===== src/rtl/costas_stream_sched.sv =====
// costas_stream_sched
//   Two-source AXI-Stream packet scheduler in front of a Costas loop.
//   Packets are granted whole (no preemption, no timeout) with round-robin
//   arbitration when both sources are waiting. Whenever the stream owner
//   changes, and on the first grant after reset, the Costas loop is cleared
//   by holding costas_rst for FLUSH_CYCLES cycles before data flows.
//
// Ports
//   s00_axis_aclk / s00_axis_areset : clock, synchronous active-high reset
//   s00_axis_* / s01_axis_*         : source 0 / source 1 slave streams
//   m00_axis_*                      : master stream into the Costas loop
//   costas_rst                      : loop clear, high only while flushing
//   owner                           : source currently or last granted
//   pkt_cnt0 / pkt_cnt1             : completed packets per source (wrap)
module costas_stream_sched #(
  parameter int C_AXIS_TDATA_WIDTH = 32,
  parameter int FLUSH_CYCLES       = 4
) (
  input  logic                            s00_axis_aclk,
  input  logic                            s00_axis_areset,
  input  logic                            s00_axis_tvalid,
  input  logic                            s00_axis_tlast,
  input  logic [C_AXIS_TDATA_WIDTH-1:0]   s00_axis_tdata,
  input  logic [C_AXIS_TDATA_WIDTH/8-1:0] s00_axis_tstrb,
  output logic                            s00_axis_tready,
  input  logic                            s01_axis_tvalid,
  input  logic                            s01_axis_tlast,
  input  logic [C_AXIS_TDATA_WIDTH-1:0]   s01_axis_tdata,
  input  logic [C_AXIS_TDATA_WIDTH/8-1:0] s01_axis_tstrb,
  output logic                            s01_axis_tready,
  input  logic                            m00_axis_tready,
  output logic                            m00_axis_tvalid,
  output logic                            m00_axis_tlast,
  output logic [C_AXIS_TDATA_WIDTH-1:0]   m00_axis_tdata,
  output logic [C_AXIS_TDATA_WIDTH/8-1:0] m00_axis_tstrb,
  output logic                            costas_rst,
  output logic                            owner,
  output logic [15:0]                     pkt_cnt0,
  output logic [15:0]                     pkt_cnt1
);

  localparam logic [7:0] FLUSH_LAST = 8'(FLUSH_CYCLES - 1);

  typedef enum logic [1:0] {IDLE, FLUSH, GRANT0, GRANT1} state_t;

  state_t      r_state, w_state_nxt;
  logic        r_owner, r_owner_valid, r_last_grant;
  logic [7:0]  r_flush_cnt;
  logic [15:0] r_pkt_cnt0, r_pkt_cnt1;

  logic w_any, w_sel, w_keep, w_flush_done, w_done0, w_done1;

  // Round robin only matters when both wait; otherwise take whoever is valid.
  assign w_any        = s00_axis_tvalid | s01_axis_tvalid;
  assign w_sel        = (s00_axis_tvalid & s01_axis_tvalid) ? ~r_last_grant : s01_axis_tvalid;
  // Same owner as before (and loop state still valid) skips the flush.
  assign w_keep       = r_owner_valid & (w_sel == r_owner);
  assign w_flush_done = (r_state == FLUSH) && (r_flush_cnt == FLUSH_LAST);
  assign w_done0      = (r_state == GRANT0) & s00_axis_tvalid & m00_axis_tready & s00_axis_tlast;
  assign w_done1      = (r_state == GRANT1) & s01_axis_tvalid & m00_axis_tready & s01_axis_tlast;

  always_comb begin
    w_state_nxt     = r_state;
    s00_axis_tready = 1'b0;
    s01_axis_tready = 1'b0;
    m00_axis_tvalid = 1'b0;
    m00_axis_tlast  = 1'b0;
    m00_axis_tdata  = '0;
    m00_axis_tstrb  = '0;
    costas_rst      = 1'b0;
    case (r_state)
      IDLE: begin
        if (w_any) begin
          if (w_keep) w_state_nxt = w_sel ? GRANT1 : GRANT0;
          else        w_state_nxt = FLUSH;
        end
      end
      FLUSH: begin
        costas_rst = 1'b1;
        if (w_flush_done) w_state_nxt = r_owner ? GRANT1 : GRANT0;
      end
      GRANT0: begin
        m00_axis_tvalid = s00_axis_tvalid;
        m00_axis_tlast  = s00_axis_tlast;
        m00_axis_tdata  = s00_axis_tdata;
        m00_axis_tstrb  = s00_axis_tstrb;
        s00_axis_tready = m00_axis_tready;
        if (w_done0) w_state_nxt = IDLE;
      end
      GRANT1: begin
        m00_axis_tvalid = s01_axis_tvalid;
        m00_axis_tlast  = s01_axis_tlast;
        m00_axis_tdata  = s01_axis_tdata;
        m00_axis_tstrb  = s01_axis_tstrb;
        s01_axis_tready = m00_axis_tready;
        if (w_done1) w_state_nxt = IDLE;
      end
      default: w_state_nxt = IDLE;
    endcase
  end

  always_ff @(posedge s00_axis_aclk) begin
    if (s00_axis_areset) begin
      r_state       <= IDLE;
      r_owner       <= 1'b0;
      r_owner_valid <= 1'b0;
      r_last_grant  <= 1'b1;
      r_flush_cnt   <= '0;
      r_pkt_cnt0    <= '0;
      r_pkt_cnt1    <= '0;
    end else begin
      r_state <= w_state_nxt;
      if ((r_state == IDLE) && w_any && !w_keep) begin
        r_owner     <= w_sel;
        r_flush_cnt <= '0;
      end
      if (r_state == FLUSH) begin
        if (w_flush_done) r_owner_valid <= 1'b1;
        else              r_flush_cnt   <= r_flush_cnt + 8'd1;
      end
      if (w_done0) begin
        r_pkt_cnt0   <= r_pkt_cnt0 + 16'd1;
        r_last_grant <= 1'b0;
      end
      if (w_done1) begin
        r_pkt_cnt1   <= r_pkt_cnt1 + 16'd1;
        r_last_grant <= 1'b1;
      end
    end
  end

  assign owner    = r_owner;
  assign pkt_cnt0 = r_pkt_cnt0;
  assign pkt_cnt1 = r_pkt_cnt1;

endmodule

===== config.mk =====
export PLATFORM = asap7
export DESIGN_NAME = costas_stream_sched
export DESIGN_NICKNAME = d
export VERILOG_FILES = /design/src/rtl/costas_stream_sched.sv
export SDC_FILE = /design/constraint.sdc
export NUM_CORES = 1
export LEC_CHECK = 0
export BUFFER_PORTS_ARGS = -buffer_cell BUFx2_ASAP7_75t_R
export CELL_PAD_IN_SITES_DETAIL_PLACEMENT = 0
export CELL_PAD_IN_SITES_GLOBAL_PLACEMENT = 2
export CORE_MARGIN = 0.75
export CORE_UTILIZATION = 25
export CORNER = TC
export DETAILED_ROUTE_END_ITERATION = 10
export HOLD_SLACK_MARGIN = 3.0
export MAX_ROUTING_LAYER = M5
export PLACE_DENSITY_LB_ADDON = 0.1
export SLEW_MARGIN = 20
export SYNTH_ARGS = -nofsm -noshare
export SYNTH_HDL_FRONTEND = slang
export SYNTH_SLANG_ARGS = --single-unit

===== constraint.sdc =====
# times in ps, capacitances in fF
create_clock -name s00_axis_aclk -period 295 [get_ports s00_axis_aclk]
set_input_delay 14.75 -clock s00_axis_aclk [delete_from_list [all_inputs] [get_ports s00_axis_aclk]]
set_output_delay 14.75 -clock s00_axis_aclk [all_outputs]
set_load 2 [all_outputs]

Yosys cells after proc, flatten, opt, wreduce, memory -nomap -nowiden

Cells that the tools add are included.

Add/sub/neg operators: 3
Eq/ne operators: 9
Multiplexer cells: 19
Bitwise gates (word level): 10
Reduce and logical (&&, ||, !) cells: 8

Operator list:

| cell                                                                   | count |
|---|---|
| 32-bit case mux with 2 select lines                                    | 1 |
| 16-bit by 1-bit adder with 16-bit output (second input constant)       | 2 |
| 8-bit two-way mux                                                      | 3 |
| 2-bit two-way mux                                                      | 5 |
| 8-bit by 1-bit adder with 8-bit output (second input constant)         | 1 |
| 1-bit bitwise AND                                                      | 8 |
| 8-bit by 2-bit equality test with 1-bit output (second input constant) | 1 |
| 2-bit inequality test (second input constant)                          | 4 |
| 2-bit case mux with 4 select lines                                     | 1 |
| 4-bit case mux with 2 select lines                                     | 1 |
| 1-bit two-way mux                                                      | 6 |
| 2-bit equality test (second input constant)                            | 2 |
| 1-bit case mux with 2 select lines                                     | 2 |
| 4-bit AND reduction                                                    | 1 |
| 1-bit logical AND                                                      | 3 |
| 2-bit by 1-bit equality test with 1-bit output (second input constant) | 1 |
| 2-bit zero test                                                        | 1 |
| 2-bit AND reduction                                                    | 1 |
| 2-bit OR reduction                                                     | 1 |
| 1-bit equality test                                                    | 1 |
| 1-bit zero test                                                        | 1 |
| 1-bit NOT                                                              | 1 |
| 1-bit bitwise OR                                                       | 1 |

Bits in registers: 45
Input bits: 79
Output and inout bits: 74
Word-level logic and storage cells: 56

Logic depth before layout (Yosys ltp)

Gate-level depths: netlist (run 1).

Depth after elaboration: 9
Mapped depth: 8
Mapped depth without buffers: 5

Least setup slack after synthesis (run 1)

No wires, ideal clock.

Path type: flip-flop to flip-flop
Start: register r_state[0]
End: register r_pkt_cnt0[13] (netlist: pkt_cnt0[13])
Setup time: 21.6 ps
Arrival: 266.3 ps
Data required time: 273.4 ps
Slack: 7.1 ps
Stages on the path, launching flop included: 8
Buffers on the path: 2
Period minus slack after synthesis: 287.9 ps
Cells stage by stage: DFFHQNx1 > INVx1 > OR5x1 > BUFx6f > OR4x2 > BUFx6f > OR3x1 > AOI21x1

Cells in the longest elaborated chain, start to end: 4

Ends and longest elaborated chain:

| item                           | line | source |
|---|---|---|
| start: declaration             | 46   | `state_t r_state, w_state_nxt;` |
| start signal: assignment       | 112  | `r_state <= w_state_nxt;` |
| 2-bit equality test            | 59   | `assign w_done0 = (r_state == GRANT0) & s00_axis_tvalid & m00_axis_tready & s00_axis_tlast;` |
| 1-bit bitwise AND (3 in a row) | 59   |  |
| end signal: assignment         | 122  | `r_pkt_cnt0 <= r_pkt_cnt0 + 16'd1;` |
| end: declaration               | 49   | `logic [15:0] r_pkt_cnt0, r_pkt_cnt1;` |

Every way passes these cells.
A chain may end at the register's enable or synchronous reset.

Final worst setup path (run 1)

Start: register r_state[0]
End: register r_pkt_cnt0[9] (netlist: pkt_cnt0[9])

The elaborated chain is that of the path after synthesis.

==> run_results.csv, run 1 <==
group,metric,value,unit
outcome,status,"complete, no violations",
power_and_ir_drop,vdd_drop_max,0.00261,V
layout,fill_cells,946,
layout,nets,631,
grt,overflow,0,
worst_setup_path,path_depth,5,
min_path,worstHoldPathType,"in -> reg",
grt,track_usage,8.17,%
sta,slew_headroom,73.0,%
sta,rsz0062_at_grt,"no",
layout,antenna_cells,0,
worst_setup_path,critPathArrivalTime,326,ps
placed_design,port-buffer-count,152,
worst_setup_path,cp-startpoint,"r_state[0]",
placed_design,dp_slack,11.7,ps
grt,grt_pass1_vias,3492,
synthesis,yosys.cell_types.count,26,
worst_setup_path,endpoint_kind,"flop",
placed_design,gp_congestion,0.574,
synthesis,yosysMostFrequentCell,"AND2x2",
sta,final-setup-viol-count,0,
synthesis,ys_async_sr_fraction,0,%
synthesis,synth-seq-cells,45,
routing,vias_per_cell,5.79,
synthesis,synth.top_cells.by_count,"AND2x2, DFFHQNx1, INVx1",
worst_setup_path,slowest_stage,"OR4x2",
floorplanning,ios,153,
synthesis,synthCells,397,
worst_setup_path,r2r-end,"pkt_cnt0[9]",
worst_setup_path,r2r_cells,5,
cts,cts_buffers,5,
worst_setup_path,cp_cell_sequence,"INVx1 -> OR5x1 -> OR4x2 -> XNOR2x2 -> AND2x2",
worst_setup_path,cp_data_required_time,341,ps
sta,fin_tns_setup,0,ps
cts,cts_tree,"done",
sta,drv_slew,0,
routing,drc,0,
placed_design,dp_hpwl,889,um
floorplanning,dieHeight,14.8,um
synthesis,syn_avg_cell_area,0.112,um^2
worst_setup_path,critPathKind,"reg -> reg",
sta,finalCritPeriodShare,95.1,%
cts,postCtsSetupBuffers,0,
power_and_ir_drop,leakagePower,59.5,nW
routing,via_count,3772,
grt,grt_pass1_wl,1810,um
synthesis,yosys_most_used_dff,"DFFHQNx1",
sta,clock.fmax,3.56,GHz
cts,clock_latency,57,ps
sta,fin_crit,281,ps
worst_setup_path,critPathMaxStageDelay,73,ps
grt,grt_max_degree,42,
routing,wirelength,1150,um
worst_setup_path,r2r-start,"r_state[0]",
routing,drt_iter0_markers,60,
floorplanning,core_area,176,um^2
layout,area_growth,32.8,%
sta,clock-skew-final,3.47,ps
routing,firstDrtPassIters,2,
power_and_ir_drop,p_total,0.496,mW
power_and_ir_drop,pwr_density_cell,8400,mW/mm^2
synthesis,yosys_warnings,1,
synthesis,synth.top_cell.area_share,29.5,%
floorplanning,start_util,25.3,%
floorplanning,dieArea,220,um^2
sta,fin_ws,14.4,ps
worst_setup_path,path_max_fanout,14,
synthesis,syn_nets,476,
sta,tightest_slew,86.5,ps
routing,ant_nets,0,
synthesis,ys_seq_area_share,29.5,%
cts,cts_max_level,2,
cts,cts.sinks,45,
floorplanning,die_x,14.8,um
worst_setup_path,cp-start-kind,"flop",
floorplanning,rows,49,
synthesis,synth_top_area_cell,"DFFHQNx1",
worst_setup_path,crit_path_end,"pkt_cnt0[9]",
layout,drive_above_1_share,55.7,%
worst_setup_path,reg2reg_slack,14,ps
synthesis,synth_area_leaders,"DFFHQNx1, AND2x2, AO21x1, OR3x1, AND3x1",
cts,clk_pin_slew_worst_paths,24,ps
cts,clk_path_buf_depth,2,
job,maxCapViolCount,0,
min_path,min-delay-start,"s00_axis_areset",
worst_setup_path,crit_family,"simple AND/OR/NAND/NOR gates",
cts,cts_root_buf,"BUFx4",
synthesis,syn_area,44.5,um^2
sta,finalHoldViolCount,0,
routing,wl_per_cell,1.77,um
worst_setup_path,path_buf_inv,1,
-- tightest hold or removal path, stage by stage --
cell and delay, ps:
BUFx2 13, BUFx2 15, BUFx2 25, AOI211x1 12
-- logic make-up after synthesis --
group / after synthesis / synth area share (%)
simple gates: 200 / 40.3
buf+inv: 66 / 8.55
xor+xnor: 9 / 3.24
compound gates: 77 / 18.4
flops: 45 / 29.5
-- layout make-up --
| type | count | area, um^2 | area share [%] |
|---|---|---|---|
| Multi-Input combinational cell | 286 | 27.6 | 46.6 |
| Sequential cell | 45 | 13.1 | 22.2 |
| Timing Repair Buffer | 171 | 12.9 | 21.8 |
| Tap cell | 98 | 2.86 | 4.84 |
| Inverter | 43 | 1.91 | 3.23 |
| Clock buffer | 8 | 0.729 | 1.23 |
-- metrics by stage --
step	utilization [%]	instance area [um^2]	std cells	hold WS [ps]
floorplan	-	44.5	397	42.8
global placement	33.1	58.1	640	52.3
detailed placement	33.1	58.1	640	52.1
CTS	33.6	59.0	651	9.03
global route	33.6	59.1	651	10.8
finish	33.6	59.1	651	9.63
-- what timing repair did --
| action | in CTS | in global routing |
|---|---|---|
| resized for setup | 0 | 1 |
| endpoints found under the setup margin | 0 | 22 |
| hold endpoints to repair | 7 | 0 |
| hold buffers | 3 | 0 |
-- worst min-delay path by stage --
stage	endpoint	slack, ps	cells past startpoint
2_1_floorplan	pkt_cnt0[15]	43	2
3_3_place_gp	pkt_cnt0[15]	52	2
3_5_place_dp	r_flush_cnt[7]	52	2
4_1_cts	pkt_cnt1[11]	9	4
5_1_grt	pkt_cnt1[11]	11	4
6_report	pkt_cnt1[11]	10	4
-- cells in the final DEF, fill, tap and decap left out, types with 13 or more instances in the layout --
cell type,netlist,routed
AO21x1,40,40
OAI21x1,13,13
OR3x1,28,28
NAND2x1,18,18
AND2x2,89,89
DFFHQNx1,45,45
BUFx2,20,158
AND3x1,25,25
INVx1,41,41
-- where the power goes --
part,total (mW),internal (mW),switching [mW]
registers,0.189,0.185,0.00367
clock network,0.0971,0.0408,0.0563
logic,0.210,0.115,0.0947
-- flip-flops by register name, summed over array words and instances (netlist names) --
signal,cells
owner,1
r_state,2
r_owner_valid,1
r_flush_cnt,8
r_last_grant,1
pkt_cnt1,16
pkt_cnt0,16
-- routing by layer --
layer | part of all wire [%] | wire (um) | track usage [%] | up-vias
M4 | 9.4 | 108 | 2.28 | 62
M1 | - | - | - | 1619
M3 | 39 | 447 | 10.5 | 207
M6 | 0 | 0 | - | 0
M2 | 47 | 540 | 15.9 | 1884
M7 | 0 | 0 | - | -
M5 | 4.6 | 53 | 2.22 | 0
Note: power is estimated with default switching activity, not from simulation.
==> inputs of run 2 (changes only) <==
--- a/config.mk
+++ b/config.mk
@@ -5,7 +5,7 @@
 export SDC_FILE = /design/constraint.sdc
 export NUM_CORES = 1
 export LEC_CHECK = 0
-export BUFFER_PORTS_ARGS = -buffer_cell BUFx2_ASAP7_75t_R
+export BUFFER_PORTS_ARGS = -buffer_cell BUFx4_ASAP7_75t_R
 export CELL_PAD_IN_SITES_DETAIL_PLACEMENT = 0
 export CELL_PAD_IN_SITES_GLOBAL_PLACEMENT = 2
 export CORE_MARGIN = 0.75
==> run_results.csv, run 2 (synthesis gave the netlist of run 1 again) <==
group,metric,value,unit
placed_design,port-buffer-count,152,
routing,drt_iter0_markers,66,
cts,cts.sinks,45,
layout,postLayoutCellArea,64.5,um^2
sta,slew_headroom,75.5,%
cts,clk_pin_slew_worst_paths,26,ps
routing,drc,0,
placed_design,place_area,62.5,um^2
worst_setup_path,cp-start-kind,"flop",
routing,via_count,3836,
routing,m3_length,488,um
power_and_ir_drop,pwr_density_cell,8390,mW/mm^2
sta,holdWs,12.9,ps
sta,finalCritPeriodShare,97.9,%
outcome,status,"complete, no violations",
routing,m4_length,89,um
sta,fin_crit,289,ps
worst_setup_path,endpoint_kind,"output pin",
grt,overflow,0,
sta,drv_slew,0,
cts,cts_max_level,2,
sta,clock-skew-final,4.13,ps
power_and_ir_drop,p_total,0.541,mW
grt,grt_pass1_vias,3594,
power_and_ir_drop,combPwrFrac,46.2,%
worst_setup_path,path_max_fanout,22,
cts,cts_tree,"done",
floorplanning,dieArea,220,um^2
sta,rsz0062_at_grt,"yes",
worst_setup_path,reg2reg_slack,15,ps
routing,wl_per_cell,1.85,um
cts,cts_root_buf,"BUFx4",
floorplanning,ios,153,
cts,clock_latency,57,ps
routing,wirelength,1210,um
sta,finalHoldViolCount,0,
grt,track_usage,8.66,%
layout,final_cell_mix,"BUFx4, AND2x2, DFFHQNx1",
placed_design,gp_congestion,0.590,
power_and_ir_drop,power.share.clock,18.7,%
layout,final_common_cell,"BUFx4",
routing,firstDrtPassIters,4,
floorplanning,rows,49,
grt,grt_pass1_wl,1910,um
job,maxCapViolCount,0,
layout,drive_above_1_share,56.2,%
placed_design,dp_hpwl,931,um
power_and_ir_drop,switchingPower,0.159,mW
sta,final-setup-viol-count,0,
floorplanning,die_x,14.8,um
floorplanning,core_area,176,um^2
layout,area_growth,45.0,%
cts,cts_buffers,5,
floorplanning,dieHeight,14.8,um
grt,grt_max_degree,45,
worst_setup_path,cp_data_required_time,280,ps
power_and_ir_drop,vdd_drop_max,0.00234,V
layout,nets,633,
cts,clk_path_buf_depth,2,
min_path,worstHoldPathType,"in -> reg",
floorplanning,start_util,25.3,%
power_and_ir_drop,seqPwrFrac,35.1,%
power_and_ir_drop,p_int,0.382,mW
power_and_ir_drop,leakagePower,72.4,nW
routing,wl_m2,570,um
worst_setup_path,critPathKind,"reg -> out",
routing,vias_per_cell,5.89,
routing,ant_nets,0,
sta,fin_tns_setup,0,ps
layout,antenna_cells,0,
sta,clock.fmax,3.46,GHz
power_and_ir_drop,sw_frac_of_total,29.4,%
worst_setup_path,critPathArrivalTime,274,ps
sta,tightest_slew,78.3,ps
[run 2: worst max-delay path, cell delays in order, from the launching register on]
cell and delay, ps:
DFFHQNx2 73, BUFx3 29, BUFx12f 22, AND2x2 23
AO21x1 21, AND2x2 19, BUFx4 27
[run 2: repair_timing]
item / 4_1_cts / 5_1_grt
setup buffers: 0 / 2
pin swaps: 0 / 3
hold endpoints to repair: 7 / 0
gates cloned: 0 / 1
hold buffers: 2 / 0
resized for setup: 4 / 19
setup endpoints to repair: 38 / 42
[run 2: power groups by stage]
stage | Clock, mW | Sequential [mW] | Combinational (mW)
after CTS | 0.106 | 0.189 | 0.234
after floorplan | 0 | 0.196 | 0.161
after global routing | 0.111 | 0.190 | 0.262
final | 0.101 | 0.190 | 0.250
after global placement | 0 | 0.197 | 0.233
after detailed placement | 0 | 0.197 | 0.232
[run 2: final timing paths]
path / startpoint / end / cells past startpoint
worst min-delay path: s00_axis_areset / r_flush_cnt[3] / 4
worst min register to register: pkt_cnt0[15] / pkt_cnt0[15] / 3
worst max register to register: r_state[0] / pkt_cnt0[9] / 5
worst max-delay path: r_state[0] / m00_axis_tvalid / 6
[run 2: area by class of cell]
type / count / area [um^2]
flip-flops and latches: 45 / 13.1
inverters: 43 / 1.94
well taps: 98 / 2.86
fillers: 904 / 111
repair buffers: 173 / 18.1
clock buffers: 6 / 0.714
multi-input cells: 286 / 27.7
[run 2: layer usage]
layer	global-route usage (%)	vias up	part of all wire, %
M1	-	1621	-
M2	17.2	1961	47
M3	11.3	193	40
M4	1.82	61	7.4
M5	2.36	0	4.7
M6	-	0	0
M7	-	-	0
[run 2: stage by stage]
| stage | std cells | utilization [%] | setup WS, ps |
|---|---|---|---|
| detailed placement | 640 | 35.6 | 6.11 |
| CTS | 648 | 36.1 | 1.03 |
| global placement | 640 | 35.6 | 9.19 |
| finish | 651 | 36.7 | 6.27 |
| global route | 651 | 36.7 | -6.04 |
| floorplan | 397 | - | 7.12 |
==> inputs of run 3 (changes only) <==
==> constraint.sdc (replaced) <==
# times in ps, capacitances in fF
create_clock -name s00_axis_aclk -period 260 [get_ports s00_axis_aclk]
set_input_delay 13 -clock s00_axis_aclk [delete_from_list [all_inputs] [get_ports s00_axis_aclk]]
set_output_delay 13 -clock s00_axis_aclk [all_outputs]
set_load 2 [all_outputs]
==> run_results.csv, run 3 (synthesis gave the netlist of run 1 again) <==
group,metric,value,unit
outcome,status,"complete, but fails checks",
outcome,violations,"setup timing",
grt,m3_usage,13.0,%
layout,drive_above_1_share,59.3,%
routing,ant_nets,0,
grt,grt_max_degree,35,
power_and_ir_drop,pwr_density_cell,9760,mW/mm^2
power_and_ir_drop,p_int,0.497,mW
sta,finalCritPeriodShare,106,%
sta,holdWs,8.96,ps
layout,area_growth,61.7,%
cts,clk_pin_slew_worst_paths,25,ps
worst_setup_path,cp-startpoint,"r_state[0]",
layout,antenna_cells,0,
floorplanning,start_util,25.3,%
cts,cts_tree,"done",
floorplanning,dieHeight,14.8,um
job,maxCapViolCount,0,
grt,grt_use_m2,17.8,%
power_and_ir_drop,vdd_drop_max,0.00282,V
layout,final_common_cell,"BUFx4",
cts,clock_latency,57,ps
sta,slew_headroom,72.6,%
placed_design,port-buffer-count,152,
worst_setup_path,r2r-start,"r_state[0]",
sta,fin_ws,-15.0,ps
power_and_ir_drop,leakagePower,89.3,nW
power_and_ir_drop,power.share.clock,15.6,%
placed_design,gp_congestion,0.593,
grt,overflow,0,
cts,cts_max_level,2,
worst_setup_path,cp_data_required_time,306,ps
worst_setup_path,critPathMaxStageDelay,60,ps
floorplanning,core_area,176,um^2
worst_setup_path,path_depth,7,
sta,rsz0062_at_grt,"yes",
worst_setup_path,critPathArrivalTime,321,ps
worst_setup_path,reg2reg_slack,-15,ps
layout,final_cell_mix,"BUFx4, AND2x2, BUFx6f",
sta,final-setup-viol-count,52,
placed_design,place_area,64.4,um^2
sta,fin_crit,275,ps
sta,finalHoldViolCount,0,
worst_setup_path,r2r-end,"pkt_cnt0[9]",
cts,cts.sinks,45,
min_path,worstHoldPathType,"in -> reg",
layout,postLayoutCellArea,71.9,um^2
power_and_ir_drop,seqPwrFrac,30.5,%
sta,tightest_slew,87.6,ps
routing,wl_per_cell,1.86,um
routing,wirelength,1290,um
sta,drv_slew,0,
worst_setup_path,cp_cell_sequence,"BUFx3 -> INVx2 -> OR5x1 -> OR4x2 -> BUFx6f -> XNOR2x2 -> AND2x2",
floorplanning,die_x,14.8,um
routing,drc,0,
worst_setup_path,crit_path_end,"pkt_cnt0[9]",
sta,clock-skew-final,3.20,ps
layout,nets,676,
grt,grt_use_m4,2.34,%
worst_setup_path,crit_family,"simple AND/OR/NAND/NOR gates",
grt,top_usage_layer,"M2",
sta,clock.fmax,3.64,GHz
routing,drt_iter0_markers,48,
power_and_ir_drop,switchingPower,0.205,mW
worst_setup_path,cp-start-kind,"flop",
worst_setup_path,slowest_stage,"DFFHQNx1",
grt,grt_pass1_wl,2050,um
cts,cts_root_buf,"BUFx4",
worst_setup_path,path_buf_inv,3,
routing,vias_per_cell,5.80,
cts,cts_buffers,5,
worst_setup_path,path_max_fanout,7,
floorplanning,ios,153,
power_and_ir_drop,combPwrFrac,54.0,%
power_and_ir_drop,p_total,0.702,mW
cts,clk_path_buf_depth,2,
routing,via_count,4032,
routing,firstDrtPassIters,2,
grt,track_usage,9.37,%
placed_design,dp_hpwl,931,um
floorplanning,rows,49,
power_and_ir_drop,sw_frac_of_total,29.3,%
floorplanning,dieArea,220,um^2
worst_setup_path,r2r_cells,7,
grt,grt_pass1_vias,3868,
worst_setup_path,endpoint_kind,"flop",
worst_setup_path,critPathKind,"reg -> reg",
[run 3: through the flow]
step	cells	setup slack (ps)	setup TNS, ps	utilization (%)
floorplan	397	-22.0	-112	-
global placement	663	-3.24	-15.3	36.7
detailed placement	663	-5.27	-40.2	36.7
CTS	692	-15.1	-616	40.7
global route	695	-24.5	-1060	40.9
finish	695	-15.0	-560	40.9
[run 3: tightest hold or removal path, delay by kind of cell]
family / cells / cell delay, ps
and+or+nand+nor: 2 / 31
buffers and inverters: 2 / 38
[run 3: what timing repair did]
action                     in CTS  in global routing
gates cloned                    9                  0
pin swaps                      19                 22
setup buffers                  11                  5
hold endpoints to repair        8                  0
hold buffers                    2                  0
gates resized for setup       135                 10
setup endpoints to repair      41                 65
[run 3: how the worst min path moves through the flow]
stage,startpoint,endpoint,slack [ps],cells after the start
after global placement,s00_axis_areset,pkt_cnt0[13],46,2
after global routing,s00_axis_areset,r_last_grant,9,3
after floorplan,s00_axis_areset,pkt_cnt0[15],41,2
final,s00_axis_areset,r_flush_cnt[3],9,4
after CTS,s00_axis_areset,r_flush_cnt[3],10,4
after detailed placement,s00_axis_areset,pkt_cnt0[15],46,2
[run 3: routing by layer]
metal	part of all wire [%]	routed length (um)	vias to the layer above
M7	0	0	-
M6	0	0	0
M5	4.0	52	0
M4	9.1	117	61
M3	42	547	218
M2	45	575	2045
M1	-	-	1708
[run 3: cell type report]
type	count	area, um^2
Timing Repair Buffer	216	24.9
Tap cell	98	2.86
Multi-Input combinational cell	286	28.4
Sequential cell	45	13.1
Fill cell	928	104
Inverter	43	1.94
Clock buffer	7	0.700
[run 3: power by group through the flow]
stage	Sequential, mW	Combinational (mW)	Clock [mW]
2_1_floorplan	0.222	0.183	0
3_3_place_gp	0.223	0.267	0
3_5_place_dp	0.223	0.267	0
4_1_cts	0.213	0.378	0.112
5_1_grt	0.214	0.395	0.119
6_report	0.214	0.379	0.109
